[config.mk]
export PLATFORM = ihp-sg13g2
export DESIGN_NAME = neopixel_top
export DESIGN_NICKNAME = d
export VERILOG_FILES = /design/src/rtl/neopixel_top.sv
export SDC_FILE = /design/constraint.sdc
export NUM_CORES = 1
export LEC_CHECK = 0
export BUFFER_PORTS_ARGS = -buffer_cell sg13g2_buf_2
export CORE_UTILIZATION = 56
export CTS_CLUSTER_DIAMETER = 120
export DETAILED_ROUTE_END_ITERATION = 8
export GPL_ROUTABILITY_DRIVEN = 0
export GPL_TIMING_DRIVEN = 0
export PLACE_DENSITY = 0.83
export SYNTH_ARGS = -nofsm -noshare
export SYNTH_HDL_FRONTEND = slang
export SYNTH_SLANG_ARGS = --single-unit
[constraint.sdc]
create_clock -name clock_125m -period 1.2 [get_ports clock_125m]
set_input_delay 0.12 -clock clock_125m [delete_from_list [all_inputs] [get_ports clock_125m]]
set_output_delay 0.12 -clock clock_125m [all_outputs]
set_load 0.005 [all_outputs]
[src/rtl/neopixel_top.sv]
// NeoPixel demo top: single-pixel chaser animation serialised as a WS2812 stream,
// plus a heartbeat LED. One clock domain, async active-low reset.
module neopixel_top #(
  parameter int C_SIM_MODE     = 0,
  parameter int C_CONTROL_RATE = 8000,
  parameter int C_PIXEL_COUNT  = 12
) (
  input  logic clock_125m,
  input  logic reset_125m,
  output logic neopixel_drive1,
  output logic leds
);

  localparam int BIT_PERIOD = 156;
  localparam int T1_HIGH    = 100;
  localparam int T0_HIGH    = 50;
  localparam int LATCH_CLKS = (C_SIM_MODE != 0) ? 400 : 10000;
  localparam int HB_DIV     = (C_SIM_MODE != 0) ? 1024 : 62_500_000;

  localparam int TICK_W  = (C_CONTROL_RATE > 1) ? $clog2(C_CONTROL_RATE) : 1;
  localparam int PIX_W   = $clog2(C_PIXEL_COUNT + 1);
  localparam int BCNT_W  = $clog2(BIT_PERIOD);
  localparam int LATCH_W = $clog2(LATCH_CLKS);
  localparam int HB_W    = $clog2(HB_DIV);

  typedef enum logic [1:0] {
    COL_RED   = 2'd0,
    COL_GREEN = 2'd1,
    COL_BLUE  = 2'd2
  } colour_e;

  typedef enum logic [1:0] {
    ST_IDLE  = 2'd0,
    ST_LOAD  = 2'd1,
    ST_SEND  = 2'd2,
    ST_LATCH = 2'd3
  } state_e;

  // GRB-ordered 24-bit word for the lit pixel
  function automatic logic [23:0] colour_word(input colour_e c);
    logic [23:0] w;
    case (c)
      COL_RED:   w = 24'h00_20_00;
      COL_GREEN: w = 24'h20_00_00;
      COL_BLUE:  w = 24'h00_00_20;
      default:   w = 24'h00_00_00;
    endcase
    return w;
  endfunction

  function automatic colour_e colour_next(input colour_e c);
    colour_e n;
    case (c)
      COL_RED:   n = COL_GREEN;
      COL_GREEN: n = COL_BLUE;
      COL_BLUE:  n = COL_RED;
      default:   n = COL_RED;
    endcase
    return n;
  endfunction

  // ---------------- animation tick ----------------
  logic [TICK_W-1:0] tick_cnt_q, tick_cnt_d;
  logic              tick_q, tick_d;

  // tick counter next state
  always_comb begin
    tick_cnt_d = tick_cnt_q;
    tick_d     = 1'b0;
    if (tick_cnt_q == TICK_W'(C_CONTROL_RATE - 1)) begin
      tick_cnt_d = '0;
      tick_d     = 1'b1;
    end else begin
      tick_cnt_d = tick_cnt_q + TICK_W'(1);
      tick_d     = 1'b0;
    end
  end

  // tick counter registers
  always_ff @(posedge clock_125m or negedge reset_125m) begin
    if (!reset_125m) begin
      tick_cnt_q <= '0;
      tick_q     <= 1'b0;
    end else begin
      tick_cnt_q <= tick_cnt_d;
      tick_q     <= tick_d;
    end
  end

  // ---------------- chaser pattern ----------------
  logic [PIX_W-1:0] pos_q, pos_d;
  colour_e          colour_q, colour_d;

  // pattern next state: advance position, colour steps when position wraps
  always_comb begin
    pos_d    = pos_q;
    colour_d = colour_q;
    if (tick_q) begin
      if (pos_q == PIX_W'(C_PIXEL_COUNT - 1)) begin
        pos_d    = '0;
        colour_d = colour_next(colour_q);
      end else begin
        pos_d    = pos_q + PIX_W'(1);
        colour_d = colour_q;
      end
    end else begin
      pos_d    = pos_q;
      colour_d = colour_q;
    end
  end

  // pattern registers
  always_ff @(posedge clock_125m or negedge reset_125m) begin
    if (!reset_125m) begin
      pos_q    <= '0;
      colour_q <= COL_RED;
    end else begin
      pos_q    <= pos_d;
      colour_q <= colour_d;
    end
  end

  // ---------------- serialiser FSM ----------------
  state_e             state_q, state_d;
  logic [PIX_W-1:0]   pix_idx_q, pix_idx_d;
  logic [4:0]         bit_idx_q, bit_idx_d;
  logic [BCNT_W-1:0]  bit_cnt_q, bit_cnt_d;
  logic [LATCH_W-1:0] latch_cnt_q, latch_cnt_d;
  logic [PIX_W-1:0]   snap_pos_q, snap_pos_d;
  colour_e            snap_col_q, snap_col_d;
  logic               line_q, line_d;
  logic [23:0]        cur_word_s;
  logic               cur_bit_s;
  logic [BCNT_W-1:0]  high_len_s;

  // FSM next state; the line level is computed for the current bit slot and registered
  always_comb begin
    state_d     = state_q;
    pix_idx_d   = pix_idx_q;
    bit_idx_d   = bit_idx_q;
    bit_cnt_d   = bit_cnt_q;
    latch_cnt_d = latch_cnt_q;
    snap_pos_d  = snap_pos_q;
    snap_col_d  = snap_col_q;
    line_d      = 1'b0;
    cur_word_s  = (pix_idx_q == snap_pos_q) ? colour_word(snap_col_q) : 24'h00_00_00;
    cur_bit_s   = cur_word_s[bit_idx_q];
    high_len_s  = cur_bit_s ? BCNT_W'(T1_HIGH) : BCNT_W'(T0_HIGH);
    case (state_q)
      ST_IDLE: begin
        state_d = ST_LOAD;
      end
      ST_LOAD: begin
        snap_pos_d = pos_q;
        snap_col_d = colour_q;
        pix_idx_d  = '0;
        bit_idx_d  = 5'd23;
        bit_cnt_d  = '0;
        state_d    = ST_SEND;
      end
      ST_SEND: begin
        line_d = (bit_cnt_q < high_len_s);
        if (bit_cnt_q == BCNT_W'(BIT_PERIOD - 1)) begin
          bit_cnt_d = '0;
          if (bit_idx_q == 5'd0) begin
            bit_idx_d = 5'd23;
            if (pix_idx_q == PIX_W'(C_PIXEL_COUNT - 1)) begin
              pix_idx_d   = '0;
              latch_cnt_d = '0;
              state_d     = ST_LATCH;
            end else begin
              pix_idx_d = pix_idx_q + PIX_W'(1);
            end
          end else begin
            bit_idx_d = bit_idx_q - 5'd1;
          end
        end else begin
          bit_cnt_d = bit_cnt_q + BCNT_W'(1);
        end
      end
      ST_LATCH: begin
        // LOAD supplies the final low clock of the latch gap
        if (latch_cnt_q == LATCH_W'(LATCH_CLKS - 2)) begin
          state_d = ST_LOAD;
        end else begin
          latch_cnt_d = latch_cnt_q + LATCH_W'(1);
        end
      end
      default: begin
        state_d = ST_IDLE;
      end
    endcase
  end

  // FSM and line registers
  always_ff @(posedge clock_125m or negedge reset_125m) begin
    if (!reset_125m) begin
      state_q     <= ST_IDLE;
      pix_idx_q   <= '0;
      bit_idx_q   <= 5'd0;
      bit_cnt_q   <= '0;
      latch_cnt_q <= '0;
      snap_pos_q  <= '0;
      snap_col_q  <= COL_RED;
      line_q      <= 1'b0;
    end else begin
      state_q     <= state_d;
      pix_idx_q   <= pix_idx_d;
      bit_idx_q   <= bit_idx_d;
      bit_cnt_q   <= bit_cnt_d;
      latch_cnt_q <= latch_cnt_d;
      snap_pos_q  <= snap_pos_d;
      snap_col_q  <= snap_col_d;
      line_q      <= line_d;
    end
  end

  // ---------------- heartbeat ----------------
  logic [HB_W-1:0] hb_cnt_q, hb_cnt_d;
  logic            leds_q, leds_d;

  // heartbeat divider next state
  always_comb begin
    hb_cnt_d = hb_cnt_q;
    leds_d   = leds_q;
    if (hb_cnt_q == HB_W'(HB_DIV - 1)) begin
      hb_cnt_d = '0;
      leds_d   = ~leds_q;
    end else begin
      hb_cnt_d = hb_cnt_q + HB_W'(1);
      leds_d   = leds_q;
    end
  end

  // heartbeat registers
  always_ff @(posedge clock_125m or negedge reset_125m) begin
    if (!reset_125m) begin
      hb_cnt_q <= '0;
      leds_q   <= 1'b0;
    end else begin
      hb_cnt_q <= hb_cnt_d;
      leds_q   <= leds_d;
    end
  end

  assign neopixel_drive1 = line_q;
  assign leds            = leds_q;

endmodule

[ihp-sg13g2_excerpts/config.mk]
# From ihp-sg13g2/config.mk (excerpt)
# The design's config.mk overrides what is set with ?=.
export DONT_USE_CELLS += \
sg13g2_lgcp_1 \
sg13g2_sighold \
sg13g2_slgcp_1 \
sg13g2_dfrbp_2
export IO_PLACER_V ?= Metal2
export IO_PLACER_H ?= Metal3
export MIN_ROUTING_LAYER    ?= Metal2
export MAX_ROUTING_LAYER    ?= Metal5
[ihp-sg13g2_excerpts/tech.lef]
# From ihp-sg13g2/lef/sg13g2_tech.lef (excerpt)
LAYER Metal1
  TYPE ROUTING ;
  DIRECTION HORIZONTAL ;
  PITCH 0.42 ;
  WIDTH 0.16 ;
END Metal1
LAYER Metal2
  TYPE ROUTING ;
  DIRECTION VERTICAL ;
  PITCH 0.48 ;
  WIDTH 0.20 ;
END Metal2
LAYER Metal3
  TYPE ROUTING ;
  DIRECTION HORIZONTAL ;
  PITCH 0.42 ;
  WIDTH 0.20 ;
END Metal3
LAYER Metal4
  TYPE ROUTING ;
  DIRECTION VERTICAL ;
  PITCH 0.48 ;
  WIDTH 0.20 ;
END Metal4
LAYER Metal5
  TYPE ROUTING ;
  DIRECTION HORIZONTAL ;
  PITCH 0.42 ;
  WIDTH 0.20 ;
END Metal5
# From ihp-sg13g2/lef/sg13g2_stdcell.lef (excerpt)
SITE CoreSite
  CLASS CORE ;
  SIZE 0.48 BY 3.78 ;
END CoreSite
[ihp-sg13g2_excerpts/setRC.tcl]
# From ihp-sg13g2/setRC.tcl (excerpt)
# kohm/um and pF/um, for estimates until the routed wires are extracted.
set_layer_rc -layer Metal2 -resistance 2.53519E-03 -capacitance 1.69121E-04
set_layer_rc -layer Metal3 -resistance 1.54329E-03 -capacitance 1.82832E-04
set_layer_rc -layer Metal4 -resistance 6.31424E-04 -capacitance 1.66454E-04
set_layer_rc -layer Metal5 -resistance 6.84051E-04 -capacitance 8.57431E-05
set_wire_rc -signal -resistance 2.07259E-03 -capacitance 1.73072E-04
set_wire_rc -clock -resistance 2.48603E-03 -capacitance 1.44812E-04
[ihp-sg13g2_excerpts/cells.lib]
/* Parts of the Liberty data used for synthesis and timing (excerpt, values as in the source).
   Cells: for some kinds of gate, the type with the most total area after synthesis (run 1). Some
   cells of the worst setup path after layout (run 1) are included. Delay tables are given for some
   arcs of that path, cut to the rows and columns near its slews and loads. The other tables are
   samples, cut to their first index points. Other cells, attributes and tables are omitted. */
/* ihp-sg13g2/lib/sg13g2_stdcell_typ_1p20V_25C.lib */
library (sg13g2_stdcell_typ_1p20V_25C) {
  delay_model : table_lookup;
  capacitive_load_unit (1,pf);
  leakage_power_unit : "1pW";
  time_unit : "1ns";
  voltage_unit : "1V";
  nom_temperature : 25;
  nom_voltage : 1.2;
  operating_conditions (sg13g2_stdcell_typ_1p20V_25C) {
    process : 1;
    temperature : 25;
    voltage : 1.2;
  }
  power_lut_template (POWER_7x7ds1) {
    variable_1 : input_transition_time;
    variable_2 : total_output_net_capacitance;
  }
  lu_table_template (TIMING_DELAY_7x7ds1) {
    variable_1 : input_net_transition;
    variable_2 : total_output_net_capacitance;
  }
  power_lut_template (passive_POWER_7x1ds1) {
    variable_1 : input_transition_time;
  }
  cell (sg13g2_buf_4) {
    area : 14.5152;
    pin (X) {
      direction : "output";
      function : "A";
      timing () {
        related_pin : "A";
        timing_sense : positive_unate;
        timing_type : combinational;
        cell_fall (TIMING_DELAY_7x7ds1) {
          index_1 ("0.0186, 0.0966");
          index_2 ("0.001, 0.0936, 0.156");
          values ( \
            "0.0624446, 0.126646, 0.162059", \
            "0.0998451, 0.165055, 0.200625" \
          );
        }
      }
    }
    pin (A) {
      direction : "input";
      capacitance : 0.00370215;
    }
  }
  cell (sg13g2_dfrbpq_1) {
    area : 48.9888;
    cell_leakage_power : 510.516;
    pin (Q) {
      direction : "output";
      function : "IQ";
      timing () {
        related_pin : "CLK";
        timing_sense : non_unate;
        timing_type : rising_edge;
        cell_fall (TIMING_DELAY_7x7ds1) {
          index_1 ("0.0186, 0.0966, 0.174");
          index_2 ("0.001, 0.0234");
          values ( \
            "0.154285, 0.209118", \
            "0.191894, 0.246853", \
            "0.217177, 0.272107" \
          );
        }
      }
    }
    pin (CLK) {
      direction : "input";
      capacitance : 0.00276968;
      internal_power () {
        rise_power (passive_POWER_7x1ds1) {
          index_1 ("0.0186, 0.0966");
          values ( \
            "0.0110468, 0.0106605" \
          );
        }
      }
    }
    pin (D) {
      direction : "input";
      capacitance : 0.00141962;
    }
    pin (RESET_B) {
      direction : "input";
      capacitance : 0.00508666;
    }
    ff (IQ,IQN) {
      clear : "RESET_B'";
      clocked_on : "CLK";
      next_state : "D";
    }
  }
  cell (sg13g2_mux2_1) {
    area : 18.144;
    pin (X) {
      direction : "output";
      function : "(!S*A0)+(S*A1)";
      timing () {
        related_pin : "A0";
        timing_sense : positive_unate;
        timing_type : combinational;
        cell_fall (TIMING_DELAY_7x7ds1) {
          index_1 ("0.0186, 0.0966, 0.174");
          index_2 ("0.001, 0.0234, 0.039");
          values ( \
            "0.0971854, 0.171616, 0.209093", \
            "0.128783, 0.204304, 0.241968", \
            "0.152721, 0.23051, 0.268471" \
          );
        }
      }
    }
    pin (A0) {
      direction : "input";
      capacitance : 0.00278055;
    }
    pin (A1) {
      direction : "input";
      capacitance : 0.00288461;
    }
    pin (S) {
      direction : "input";
      capacitance : 0.00505031;
    }
  }
  cell (sg13g2_nand3_1) {
    area : 9.072;
    cell_leakage_power : 87.1848;
    pin (Y) {
      direction : "output";
      function : "!(A*B*C)";
    }
    pin (A) {
      direction : "input";
      capacitance : 0.00287977;
    }
    pin (B) {
      direction : "input";
      capacitance : 0.00300949;
    }
    pin (C) {
      direction : "input";
      capacitance : 0.00297917;
    }
  }
  cell (sg13g2_nand4_1) {
    area : 10.8864;
    pin (Y) {
      direction : "output";
      function : "!(A*B*C*D)";
      timing () {
        related_pin : "A";
        timing_sense : negative_unate;
        timing_type : combinational;
        cell_fall (TIMING_DELAY_7x7ds1) {
          index_1 ("0.0966, 0.174, 0.3294");
          index_2 ("0.001, 0.0234, 0.039");
          values ( \
            "0.0832838, 0.269501, 0.392465", \
            "0.101703, 0.302745, 0.426483", \
            "0.128065, 0.362824, 0.492718" \
          );
        }
      }
    }
    pin (A) {
      direction : "input";
      capacitance : 0.00287103;
    }
    pin (B) {
      direction : "input";
      capacitance : 0.00301034;
    }
    pin (C) {
      direction : "input";
      capacitance : 0.00302907;
    }
    pin (D) {
      direction : "input";
      capacitance : 0.00299934;
    }
  }
  cell (sg13g2_nor2_1) {
    area : 7.2576;
    cell_leakage_power : 82.9235;
    pin (Y) {
      direction : "output";
      function : "!(A+B)";
    }
    pin (A) {
      direction : "input";
      capacitance : 0.00304068;
    }
    pin (B) {
      direction : "input";
      capacitance : 0.00291906;
    }
  }
  cell (sg13g2_nor4_1) {
    area : 10.8864;
    pin (Y) {
      direction : "output";
      function : "!(A+B+C+D)";
      timing () {
        related_pin : "B";
        timing_sense : negative_unate;
        timing_type : combinational;
        cell_rise (TIMING_DELAY_7x7ds1) {
          index_1 ("0.0186, 0.0966");
          index_2 ("0.001, 0.0234");
          values ( \
            "0.110973, 0.377816", \
            "0.136035, 0.404107" \
          );
        }
      }
    }
    pin (A) {
      direction : "input";
      capacitance : 0.00298675;
    }
    pin (B) {
      direction : "input";
      capacitance : 0.003003;
    }
    pin (C) {
      direction : "input";
      capacitance : 0.00297233;
    }
    pin (D) {
      direction : "input";
      capacitance : 0.00283259;
    }
  }
  cell (sg13g2_o21ai_1) {
    area : 9.072;
    cell_leakage_power : 126.64;
    pin (Y) {
      direction : "output";
      function : "!((A1+A2)*B1)";
    }
    pin (A1) {
      direction : "input";
      capacitance : 0.00337155;
    }
    pin (A2) {
      direction : "input";
      capacitance : 0.0033406;
    }
    pin (B1) {
      direction : "input";
      capacitance : 0.00320963;
    }
  }
  cell (sg13g2_xor2_1) {
    area : 14.5152;
    cell_leakage_power : 184.817;
    pin (X) {
      direction : "output";
      function : "(A^B)";
      internal_power () {
        related_pin : "B";
        rise_power (POWER_7x7ds1) {
          index_1 ("0.0186, 0.0966, 0.174");
          index_2 ("0.001, 0.0234, 0.039");
          values ( \
            "0.00742155, 0.00698425, 0.00675817", \
            "0.00669373, 0.00663575, 0.00648968", \
            "0.00653117, 0.00655329, 0.00644609" \
          );
        }
      }
    }
    pin (A) {
      direction : "input";
      capacitance : 0.00574527;
    }
    pin (B) {
      direction : "input";
      capacitance : 0.00513561;
    }
  }
}
# After elaboration in Yosys (flattened, before gate mapping)

Index checks and enable logic that the tools add are counted.

Register bits after elaboration: 87
Input port bits: 2
Output and inout port bits: 2

Add/subtract/negate cells: 7
$lt $le $gt $ge: 2
Equal/unequal tests: 18
Muxes and demuxes: 30
Bitwise operators: 1
Reductions and logical operators: 11

Operators with widths:

| cell                    | count |
|---|---|
| $pmux W22 S3            | 1 |
| $mux W14                | 4 |
| $pmux W14 S2            | 1 |
| $add A26 B1 Y26 const B | 1 |
| $eq A26 B26 Y1 const B  | 1 |
| $mux W26                | 1 |
| $mux W24                | 1 |
| $mux W4                 | 4 |
| $pmux W8 S2             | 1 |
| $add A14 B1 Y14 const B | 1 |
| $eq A14 B14 Y1 const B  | 1 |
| $add A13 B1 Y13 const B | 1 |
| $eq A13 B13 Y1 const B  | 1 |
| $mux W13                | 1 |
| $mux W5                 | 2 |
| $ne A2 B2 Y1 const B    | 5 |
| $pmux W5 S2             | 1 |
| $add A4 B1 Y4 const B   | 2 |
| $add A8 B1 Y8 const B   | 1 |
| $eq A4 B4 Y1 const B    | 2 |
| $eq A8 B8 Y1 const B    | 1 |
| $lt A8 B7 Y1            | 1 |
| $mux W2                 | 4 |
| $mux W8                 | 1 |
| 19 further kinds        | 29 |

# Longest topological paths before layout

Gate-level depths: netlist (run 1).

Depth in word-level cells: 8
Mapped depth: 7
Gate-level depth less buffers: 5

# Worst setup path before layout (run 1)

Ideal clock, no wire load.

Path kind: reg-to-reg
Start point: register hb_cnt_q[0]
End point: register hb_cnt_q[24]
Arrival: 1.175 ns
Data required time: 1.078 ns
Setup slack: -0.097 ns
Cell stages (with the launch flop): 8
Clock period less this slack: 1.297 ns
Path through: dfrbpq_1 -> buf_8 -> nand4_1 -> buf_2 -> nor4_2 -> nand4_1 -> nor2_1 -> mux2_1

Cells in the longest elaborated chain, start to end: 2
Elaborated cells on any way between the ends: 3
Those cells by class: 1 x add/sub; 1 x eq/ne; 1 x mux

Ends and longest elaborated chain:

| element                                                  | line     | RTL |
|---|---|---|
| start, declared                                          | 219      | `logic [HB_W-1:0] hb_cnt_q, hb_cnt_d;` |
| start signal, assigned                                   | 241      | `hb_cnt_q <= hb_cnt_d;` |
| $add A26 B1 Y26 / $eq A26 B26 Y1 (equally long branches) | 230, 226 |  |
| $mux W26 (*)                                             | 226      | `if (hb_cnt_q == HB_W'(HB_DIV - 1)) begin` |
| named net hb_cnt_d[24]                                   | 219      |  |

Mark *: on every way through the listed nets, which the timed path passes. The rest lies on a longest branch.
A chain may end at the register's enable or synchronous reset.

# Worst setup path after layout (run 1)

Start point: register hb_cnt_q[9]
End point: register hb_cnt_q[24]

Same word-level chain as after synthesis.

# Cells and area after synthesis (run 1), for the excerpt's cell types

Cells by type:

| library cell     | count | area of all instances (µm²) |
|---|---|---|
| dfrbpq_1         | 87    | 4,262.0 |
| xor2_1           | 28    | 406.4 |
| nor2_1           | 52    | 377.4 |
| nand3_1          | 31    | 281.2 |
| o21ai_1          | 28    | 254.0 |
| nand4_1          | 20    | 217.7 |
| mux2_1           | 9     | 163.3 |
| nor4_1           | 10    | 108.9 |
| other types (20) | 183   | 1,768.7 |
| total            | 448   | 7,839.7 |

# Worst setup path after layout (run 1), arc by arc

Loads are pin plus wire capacitance. Wire resistance can move a delay away from a plain table lookup.

Path kind: reg-to-reg
Launch clock arrival: 0.3357 ns

Arcs:

| library cell | timing arc | transitions  | wire delay to the input (ns) | input transition (ns) | fanout | load capacitance (pF) | cell delay (ns) |
|---|---|---|---|---|---|---|---|
| dfrbpq_1     | CLK -> Q   | rise -> fall | 0.0000                       | 0.0340                | 1      | 0.0046                | 0.1706 |
| buf_4        | A -> X     | fall -> fall | 0.0000                       | 0.0242                | 8      | 0.0374                | 0.0900 |
| nor4_1       | B -> Y     | fall -> rise | 0.0007                       | 0.0420                | 1      | 0.0071                | 0.1910 |
| nand4_1      | A -> Y     | rise -> fall | 0.0001                       | 0.1767                | 1      | 0.0121                | 0.2018 |
| nor4_2       | D -> Y     | fall -> rise | 0.0002                       | 0.1786                | 2      | 0.0092                | 0.1567 |
| buf_1        | A -> X     | rise -> rise | 0.0001                       | 0.1520                | 4      | 0.0214                | 0.1584 |
| nor2_1       | B -> Y     | rise -> fall | 0.0003                       | 0.0955                | 1      | 0.0039                | 0.0526 |
| mux2_1       | A0 -> X    | fall -> fall | 0.0000                       | 0.0335                | 1      | 0.0019                | 0.1064 |

Arrival: 1.4646 ns
Data required time: 1.4232 ns
Setup slack: -0.0414 ns

==> results of run 1 <==
-- flip-flops by register name, summed over array words and instances, names as in the netlist, 2 cells and up --
| signal | count |
|---|---|
| bit_cnt_q | 8 |
| bit_idx_q | 5 |
| colour_q | 2 |
| hb_cnt_q | 26 |
| latch_cnt_q | 14 |
| pix_idx_q | 4 |
| pos_q | 4 |
| snap_col_q | 2 |
| snap_pos_q | 4 |
| state_q | 2 |
| tick_cnt_q | 13 |
-- stage by stage --
step / util, % / power, W
floorplan: - / 0.00389
global placement: 59.0 / 0.00392
global route: 68.6 / 0.00589
CTS: 66.3 / 0.00577
finish: 68.6 / 0.00575
detailed placement: 60.6 / 0.00393
-- cells in the mapped netlist (all sizes together) --
cell type and count:
and2 10, nand3b 5, nor4 13, nor2 52, mux2 9, xor2 28
nand4 20, dfrbpq 87, and4 3, o21ai 28, a21o 2, xnor2 24
nand3 31, nand2 30, buf 23, a22oi 9, nand2b 10, and3 5
nor2b 11, a21oi 9, nor3 15, or4 1, a221oi 1, inv 22
-- final cells by class --
cell class | count | area, sq um
Buffer | 15 | 125
Clock buffer | 23 | 435
Clock inverter | 9 | 49.0
Fill cell | 563 | 4190
Inverter | 22 | 120
Multi-Input combinational cell | 316 | 3390
Sequential cell | 87 | 4300
Timing Repair Buffer | 82 | 720
-- final timing paths --
check                                   to  cells after the start
min                        neopixel_drive1                      2
max                           hb_cnt_q[24]                      7
max reg2reg                   hb_cnt_q[24]                      7
min reg2reg                  tick_cnt_q[5]                      1
min in group clock_125m      tick_cnt_q[5]                      1
max in group asynchronous  latch_cnt_q[12]                      4
-- what timing repair did --
action | CTS | global route
endpoints found under the setup margin | 46 | 48
pin swaps | 15 | 32
setup buffers | 27 | 25
gates resized for setup | 29 | 43
hold buffers | 0 | 0
-- cells by family (layout without fill, tap and decap cells) --
group	after synthesis	count (layout)	share of synthesized area [%]
AOI/OAI and AO/OA	49	49	6.04
xor gates and xnor gates	52	52	9.63
buffers and inverters	45	151	3.93
DFF	87	87	54.4
muxes	9	9	2.08
and+or+nand+nor	206	206	24.0
-- power groups by stage --
stage          combinational (W)  clock [W]  sequential, W
4_1_cts                0.0000509    0.00187        0.00385
5_1_grt                0.0000556    0.00199        0.00385
3_5_place_dp           0.0000504          0        0.00388
2_1_floorplan       0.0000000429          0        0.00389
6_report               0.0000497    0.00185        0.00385
3_3_place_gp           0.0000354          0        0.00389
-- routing by layer --
layer	track usage (%)	wire length (um)	vias to the layer above	part of all wire, %
Metal5	0	0	-	0
Metal4	0.194	892	0	6.7
Metal3	10.3	4920	169	37
Metal2	21.3	7440	1657	56
Metal1	-	-	1802	-
==> metrics.csv, run 1 <==
stage,metric,value,unit
outcome,status,"finished, violations left",
outcome,failing checks,"max-fanout violations, negative setup slack",
floorplanning,Ports,4,
worst_setup_path,CP Capture Type,flip-flop,
synth,top-area cell type share of the netlist area,54.4,%
final_layout,share of cells above drive strength 1,17.0,%
worst_setup_path,buffers and inverters on the worst path,2,
power,PD cells,629,mW/mm^2
synth,synth warn,1,
floorplanning,Core Box Area,0.0133,sq mm
worst_setup_path,Max stage delay on crit path,0.20,ns
synth,average size of a mapped cell,17.5,sq um
routing,Pre-antenna DRT Iters,5,
routing,routed len/inst,23.9,um
global_routing,vias in the first global route,3420,
floorplanning,die area,0.0235,sq mm
power,Pint,0.00495,W
power,Worst IR Drop VDD,6940,uV
clock_tree,clock buffer count from CTS,17,
sta,post-layout min period,1.24,ns
final_layout,Final nets,543,
sta,Slew Limit Fails,0,
routing,post-route ant nets,0,
synth,sequential area share after synthesis,54.4,%
power,Clk pwr share,32.1,%
worst_setup_path,"Req. time, crit path",1.42,ns
placement,number of port buffers,3,
final_layout,Syn-to-layout area delta,16.6,%
sta,final hold slack,0.180,ns
clock_tree,clk sink count,87,
worst_setup_path,worst setup path category,reg -> reg,
routing,routed vias,3628,
global_routing,largest net degree at the start of global routing,17,
final_layout,post-route insts no fill,554,
global_routing,GRT Total Usage,7.60,%
worst_setup_path,Setup crit start,hb_cnt_q[9],
final_layout,"most common cell after layout, fill and taps aside",buf_1,
clock_tree,Max clock buf depth,2,
sta,relative slew slack,87.2,%
power,static leakage,329,nW
synth,syn nets,450,
sta,Hold Fails Final Rpt,0,
clock_tree,clock latency on the worst-skew pair,0.34,ns
sta,max-fanout violation count,1,
job,max cap viols,0,
sta,RSZ-0062 raised after global routing,yes,
synth,"flops & latches, synth",87,
synth,Synth cell types,28,
synth,Yosys top cell by area,dfrbpq_1,
routing,Via density,6.55,
worst_setup_path,crit path cell chain,"buf_4, nor4_1, nand4_1, nor4_2, buf_1, nor2_1, mux2_1",
power,switching part of the total,14.0,%
synth,top post-synthesis cells by area,"dfrbpq_1, xor2_1, nor2_1",
sta,clock skew,0.00674,ns
routing,Initial DRC Count,295,
global_routing,first-pass GRT wire length,20700,um
placement,placed inst area,0.00808,sq mm
floorplanning,die width,153,um
floorplanning,Tapcell Cnt,0,
clock_tree,Root Buffer,buf_4,
sta,period utilisation layout,103,%
worst_setup_path,Critical Path Fanout Max,8,
final_layout,"commonest cells after routing, fill and taps aside","buf_1, dfrbpq_1, nor2_1",
routing,DRT Wirelength,13200,um
placement,DP Worst Slack,-0.392,ns
clock_tree,htree depth,4,
synth,cell area after synthesis,0.00784,sq mm
final_layout,# diodes,0,
floorplanning,initial core utilization,58.8,%
sta,setup violators final,13,
placement,hpwl dp,8400,um
final_layout,Finished Cell Area,0.00914,sq mm
power,Sequential Power Share,67.0,%
clock_tree,clock slew at reported path FFs,0.04,ns
global_routing,global route overflow,0,
worst_setup_path,FF-to-FF setup slack,-0.04,ns
worst_setup_path,crit start category,flip-flop,
sta,setup TNS,-0.380,ns
worst_setup_path,Worst path top cell family by delay,simple AND/OR/NAND/NOR gates,
routing,Post-route DRC,0,
clock_tree,TritonCTS clock tree,built,
floorplanning,chip height,153,um
worst_setup_path,"Slowest-stage cell, CP",nand4_1,
worst_setup_path,critical path arrival,1.46,ns
power,NetSw,0.000803,W
sta,Worst-Margin Slew,0.322,ns
floorplanning,Cell Rows,30,
sta,Fmax achieved,0.806,GHz
global_routing,antenna violations before repair,0,
placement,placed cells,479,
sta,Setup WS post-layout,-0.0415,ns
worst_setup_path,Reg-to-Reg Start,hb_cnt_q[9],
hold_path,Hold Crit Class,in -> async,
synth,Syn Inst Count,448,
power,logic gate share of total power,0.9,%
Power figures use the tool's default switching activity.
==> run 2, diff against run 1 <==
--- a/config.mk
+++ b/config.mk
@@ -6,12 +6,12 @@
 export NUM_CORES = 1
 export LEC_CHECK = 0
 export BUFFER_PORTS_ARGS = -buffer_cell sg13g2_buf_2
-export CORE_UTILIZATION = 56
+export CORE_UTILIZATION = 66
 export CTS_CLUSTER_DIAMETER = 120
 export DETAILED_ROUTE_END_ITERATION = 8
 export GPL_ROUTABILITY_DRIVEN = 0
 export GPL_TIMING_DRIVEN = 0
-export PLACE_DENSITY = 0.83
+export PLACE_DENSITY = 0.92
 export SYNTH_ARGS = -nofsm -noshare
 export SYNTH_HDL_FRONTEND = slang
 export SYNTH_SLANG_ARGS = --single-unit
==> constraint.sdc (replaced) <==
create_clock -name clock_125m -period 1.5 [get_ports clock_125m]
set_input_delay 0.15 -clock clock_125m [delete_from_list [all_inputs] [get_ports clock_125m]]
set_output_delay 0.15 -clock clock_125m [all_outputs]
set_load 0.005 [all_outputs]
==> metrics.csv, run 2 (same netlist as run 1, synthesis figures left out) <==
stage,metric,value,unit,change
floorplanning,chip height,144,um,-6.1%
sta,final hold slack,0.288,ns,+0.108 ns
routing,routed vias,3520,,-3.0%
sta,RSZ-0062 raised after global routing,no,,
floorplanning,die width,144,um,-6.1%
worst_setup_path,"Req. time, crit path",1.72,ns,+0.30 ns
global_routing,GRT Metal4 Usage,1.13,%,+0.94 points
power,Worst IR Drop VDD,6140,uV,-11%
worst_setup_path,crit path capture,bit_idx_q[3],,
final_layout,fillers,430,,-24%
sta,Slew Limit Fails,0,,unchanged
clock_tree,CTS Hold Buffers Added,0,,unchanged
worst_setup_path,r2r endpoint,bit_idx_q[3],,
global_routing,layer carrying the most global-route usage,Metal2,,
routing,routed len/inst,25.1,um,+4.8%
worst_setup_path,CP Capture Type,flip-flop,,
outcome,failing checks,max-fanout violations,,
clock_tree,TritonCTS clock tree,built,,
global_routing,first-pass GRT wire length,21100,um,+2.1%
routing,Post-route DRC,0,,unchanged
power,static leakage,239,nW,-27%
global_routing,largest net degree at the start of global routing,17,,unchanged
clock_tree,clock slew at reported path FFs,0.04,ns,about the same
sta,clock skew,0.00472,ns,-0.00202 ns
final_layout,"most common cell after layout, fill and taps aside",dfrbpq_1,,
final_layout,# diodes,0,,unchanged
clock_tree,clock latency on the worst-skew pair,0.33,ns,about the same
routing,Initial DRC Count,330,,+12%
sta,Fmax achieved,0.706,GHz,-12%
final_layout,max FFs per register,26,,unchanged
routing,Pre-antenna DRT Iters,4,,-1
hold_path,Hold Crit Class,in -> async,,
final_layout,leading registers by flop count,"hb_cnt_q: 26 flops, latch_cnt_q: 14 flops, tick_cnt_q: 13 flops",,
global_routing,Metal3 Track Usage GR,12.1,%,+1.8 points
worst_setup_path,crit start category,flip-flop,,
sta,post-layout min period,1.42,ns,+0.174 ns
sta,max-fanout violation count,1,,unchanged
final_layout,"commonest cells after routing, fill and taps aside","dfrbpq_1, nor2_1, buf_1",,
clock_tree,Max clock buf depth,2,,unchanged
routing,Via density,6.88,,+5.0%
global_routing,vias in the first global route,3426,,+0.18%
floorplanning,die area,0.0207,sq mm,-12%
global_routing,GRT Metal2 Usage,24.3,%,+3.1 points
final_layout,Syn-to-layout area delta,9.93,%,
floorplanning,Cell Rows,28,,-6.7%
floorplanning,Core Box Area,0.0115,sq mm,-14%
placement,number of port buffers,3,,unchanged
worst_setup_path,critical path arrival,1.63,ns,+0.17 ns
global_routing,antenna violations before repair,0,,unchanged
final_layout,final core occ,75.1,%,+6.5 points
worst_setup_path,r2r worst-path depth,8,,+1
sta,Worst-Margin Slew,0.369,ns,+0.0471 ns
worst_setup_path,FF-to-FF setup slack,0.08,ns,+0.13 ns
worst_setup_path,Setup crit start,bit_cnt_q[0],,
global_routing,global route overflow,0,,unchanged
job,max cap viols,0,,unchanged
clock_tree,clock buffer count from CTS,17,,unchanged
global_routing,GRT Total Usage,8.99,%,+1.4 points
worst_setup_path,Critical Path Fanout Max,8,,unchanged
outcome,status,"finished, violations left",,
routing,post-route ant nets,0,,unchanged
worst_setup_path,worst setup path category,reg -> reg,,
final_layout,Reg with most FFs,hb_cnt_q,,
placement,hpwl dp,8620,um,+2.6%
sta,relative slew slack,85.3,%,-1.9 points
floorplanning,initial core utilization,68.3,%,+9.5 points
sta,period utilisation layout,94.4,%,-9.1 points
final_layout,share of cells above drive strength 1,7.62,%,-9.4 points
final_layout,Final nets,507,,-6.6%
clock_tree,htree depth,4,,unchanged
floorplanning,Ports,4,,unchanged
routing,DRT Wirelength,12800,um,-3.2%
sta,Hold Fails Final Rpt,0,,unchanged
clock_tree,Root Buffer,buf_4,,
floorplanning,Tapcell Cnt,0,,unchanged
power,PD cells,525,mW/mm^2,-16%
sta,setup violators final,0,,-13
worst_setup_path,Reg-to-Reg Start,bit_cnt_q[0],,
clock_tree,clk sink count,87,,unchanged
run 2: cell types whose count changed in the layout (fill, tap and decap cells not counted), sizes merged:
| cell | before | now |
|---|---|---|
| buf | 120 | 78 |
run 2: routing by layer:
layer   vias to the layer above  routed length [um]
Metal5                        -                  26
Metal3                      176                4920
Metal4                        6                1080
Metal2                     1616                6790
Metal1                     1722                   -
run 2: power by group:
part	internal, W	switching, W
Clock	0.000822	0.000592
Sequential	0.00307	0
Combinational	0.00000649	0.0000316
Total	0.00390	0.000624
run 2: metrics by stage:
| stage | power (W) | area, sq um | std cells | worst slack [ns] | TNS [ns] |
|---|---|---|---|---|---|
| 2_1_floorplan | 0.00311 | 7840 | 448 | 0.203 | 0 |
| 3_3_place_gp | 0.00314 | 7870 | 451 | 0.0559 | 0 |
| 3_5_place_dp | 0.00315 | 8060 | 478 | -0.116 | -1.16 |
| 4_1_cts | 0.00455 | 8550 | 509 | 0.00252 | 0 |
| 5_1_grt | 0.00464 | 8620 | 512 | 0.00691 | 0 |
| 6_report | 0.00453 | 8620 | 512 | 0.0842 | 0 |
run 2: worst min path at each step:
stage	startpoint	to	slack [ns]	cells past startpoint
floorplan	reset_125m	bit_cnt_q[0]	0.25	0
global placement	tick_q	pos_q[0]	0.26	1
detailed placement	leds	leds	0.27	1
CTS	reset_125m	tick_q	0.29	3
global route	tick_cnt_q[3]	tick_cnt_q[3]	0.30	1
finish	reset_125m	tick_q	0.29	3
run 2: final cells by class:
class                           instances  area (sq um)  area share [%]
Clock inverter                          9          49.0           0.568
Buffer                                 22           185            2.15
Multi-Input combinational cell        316          3300            38.3
Inverter                               22           120            1.39
Sequential cell                        87          4260            49.5
Timing Repair Buffer                   39           310            3.60
Clock buffer                           17           392            4.55
run 2: critical path, stage by stage, from the launching register on:
cell and delay, ns:
dfrbpq_1 0.17, buf_1 0.13, nand3_1 0.17, nor4_1 0.17, buf_2 0.14, buf_2 0.13, and2_2 0.16, and3_1 0.15
nand3b_1 0.08
run 2: timing repair:
action                                  in CTS  in global routing
hold endpoints to repair                     0                  0
endpoints found under the setup margin      19                 27
setup buffers                                5                  4
pin swaps                                    4                  6
gates resized for setup                      1                  9
==> run 3, diff against run 2 <==
--- a/config.mk
+++ b/config.mk
@@ -6,6 +6,7 @@
 export NUM_CORES = 1
 export LEC_CHECK = 0
 export BUFFER_PORTS_ARGS = -buffer_cell sg13g2_buf_2
+export CORE_MARGIN = 20
 export CORE_UTILIZATION = 66
 export CTS_CLUSTER_DIAMETER = 120
 export DETAILED_ROUTE_END_ITERATION = 8
==> metrics.csv, run 3 (same netlist as run 1, synthesis figures left out) <==
stage,metric,value,unit,change
outcome,status,"finished, violations left",,
outcome,failing checks,max-fanout violations,,
clock_tree,Max clock buf depth,2,,unchanged
global_routing,GRT Total Usage,7.94,%,-1.1 points
clock_tree,htree depth,4,,unchanged
worst_setup_path,crit path capture,hb_cnt_q[11],,
worst_setup_path,r2r worst-path depth,7,,-1
sta,clock skew,0.00364,ns,-0.00107 ns
final_layout,final core occ,74.9,%,-0.17 points
sta,Hold Fails Final Rpt,0,,unchanged
final_layout,post-route insts no fill,513,,+0.20%
job,max cap viols,0,,unchanged
clock_tree,CTS Hold Buffers Added,0,,unchanged
worst_setup_path,r2r endpoint,hb_cnt_q[11],,
final_layout,Syn-to-layout area delta,9.67,%,
power,PD cells,526,mW/mm^2,+0.11%
worst_setup_path,Setup crit start,hb_cnt_q[9],,
worst_setup_path,CP Capture Type,flip-flop,,
sta,final hold slack,0.148,ns,-0.141 ns
global_routing,largest net degree at the start of global routing,17,,unchanged
floorplanning,Ports,4,,unchanged
power,total power,0.00452,W,-0.12%
clock_tree,clock buffer count from CTS,17,,unchanged
final_layout,FF/Latch Area,0.00426,sq mm,unchanged
sta,Slew Limit Fails,0,,unchanged
placement,hpwl dp,8400,um,-2.5%
global_routing,global route overflow,0,,unchanged
sta,max-fanout violation count,1,,unchanged
sta,setup violators final,0,,unchanged
floorplanning,initial core utilization,68.3,%,unchanged
worst_setup_path,Reg-to-Reg Start,hb_cnt_q[9],,
routing,Pre-antenna DRT Iters,4,,unchanged
power,static leakage,241,nW,+0.61%
floorplanning,Core Box Area,0.0115,sq mm,unchanged
floorplanning,Tapcell Cnt,0,,unchanged
final_layout,fillers,434,,+0.93%
final_layout,Finished Cell Area,0.00860,sq mm,-0.23%
routing,Initial DRC Count,240,,-27%
final_layout,leading registers by flop count,"hb_cnt_q: 26 flops, latch_cnt_q: 14 flops, tick_cnt_q: 13 flops",,
clock_tree,clk sink count,87,,unchanged
routing,routed len/inst,23.5,um,-6.3%
placement,placed inst area,0.00806,sq mm,unchanged
routing,Post-route DRC,0,,unchanged
floorplanning,chip height,149,um,+3.5%
global_routing,vias in the first global route,3376,,-1.5%
final_layout,Reg with most FFs,hb_cnt_q,,
placement,placed cells,478,,unchanged
routing,DRT Wirelength,12000,um,-6.2%
sta,period utilisation layout,92.8,%,-1.6 points
hold_path,Hold Crit Class,in -> async,,
sta,Fmax achieved,0.718,GHz,+1.7%
final_layout,"most common cell after layout, fill and taps aside",dfrbpq_1,,
worst_setup_path,critical path arrival,1.60,ns,-0.03 ns
worst_setup_path,FF-to-FF setup slack,0.11,ns,+0.02 ns
power,Worst IR Drop VDD,9450,uV,+54%
sta,relative slew slack,87.2,%,+1.9 points
sta,post-layout min period,1.39,ns,-0.0234 ns
clock_tree,TritonCTS clock tree,built,,
global_routing,first-pass GRT wire length,20300,um,-3.9%
worst_setup_path,worst setup path category,reg -> reg,,
clock_tree,Root Buffer,buf_4,,
floorplanning,die area,0.0222,sq mm,+7.1%
global_routing,antenna violations before repair,0,,unchanged
placement,number of port buffers,3,,unchanged
clock_tree,clock slew at reported path FFs,0.04,ns,about the same
sta,Worst-Margin Slew,0.322,ns,-0.0467 ns
worst_setup_path,"Req. time, crit path",1.71,ns,about the same
routing,routed vias,3435,,-2.4%
final_layout,max FFs per register,26,,unchanged
clock_tree,clock latency on the worst-skew pair,0.33,ns,about the same
final_layout,Final nets,508,,+0.20%
floorplanning,die width,149,um,+3.5%
sta,RSZ-0062 raised after global routing,no,,
final_layout,# diodes,0,,unchanged
routing,post-route ant nets,0,,unchanged
final_layout,"commonest cells after routing, fill and taps aside","dfrbpq_1, nor2_1, buf_1",,
floorplanning,Cell Rows,28,,unchanged
routing,Via density,6.70,,-2.6%
final_layout,Multi-input gate area,0.00329,sq mm,-0.27%
worst_setup_path,crit start category,flip-flop,,
worst_setup_path,Critical Path Fanout Max,8,,unchanged
final_layout,share of cells above drive strength 1,6.82,%,-0.79 points
[run 3: changes by cell type in the layout (fill, tap and decap cells not counted), sizes merged]
| cell | before | now |
|---|---|---|
| buf | 78 | 79 |
[run 3: final cells by class]
class / instances / area share [%]
plain buffers: 23 / 2.19
clock inverters: 9 / 0.570
multi-input cells: 316 / 38.3
flip-flops and latches: 87 / 49.6
inverters: 22 / 1.39
clock buffers: 17 / 4.56
repair buffers: 39 / 3.44
[run 3: worst min path at each step]
stage | cells past startpoint | endpoint
after floorplan | 0 | bit_cnt_q[0]
after global placement | 1 | pos_q[0]
after detailed placement | 1 | pos_q[0]
after CTS | 2 | snap_col_q[1]
after global routing | 2 | snap_col_q[1]
final | 2 | snap_col_q[1]
[run 3: metal layers]
| layer | global-route usage [%] | routed length (um) |
|---|---|---|
| Metal2 | 21.5 | 6530 |
| Metal3 | 11.5 | 4830 |
| Metal4 | 0.0211 | 682 |
| Metal5 | 0 | 0 |
[run 3: repair_timing]
action | 4_1_cts | 5_1_grt
setup buffers | 1 | 8
gates resized for setup | 1 | 5
endpoints found under the setup margin | 16 | 17
endpoints found under the hold margin | 0 | 0
pin swaps | 2 | 3
[run 3: worst max-delay path, cell delays in order (launching register included)]
cell and delay, ns:
dfrbpq_1 0.17, buf_1 0.14, nor4_1 0.20, nand4_1 0.17
nor4_2 0.13, buf_1 0.15, buf_1 0.21, nor2_1 0.10
[run 3: stage by stage]
stage	setup WS, ns	setup TNS (ns)
2_1_floorplan	0.203	0
3_3_place_gp	0.0373	0
3_5_place_dp	-0.0523	-0.352
4_1_cts	0.00516	0
5_1_grt	0.0191	0
6_report	0.108	0
[run 3: power by group]
| part | switching (W) | total, W | internal (W) |
|---|---|---|---|
| registers | 0 | 0.00307 | 0.00307 |
| logic | 0.0000322 | 0.0000387 | 0.00000653 |
| clock network | 0.000586 | 0.00141 | 0.000822 |
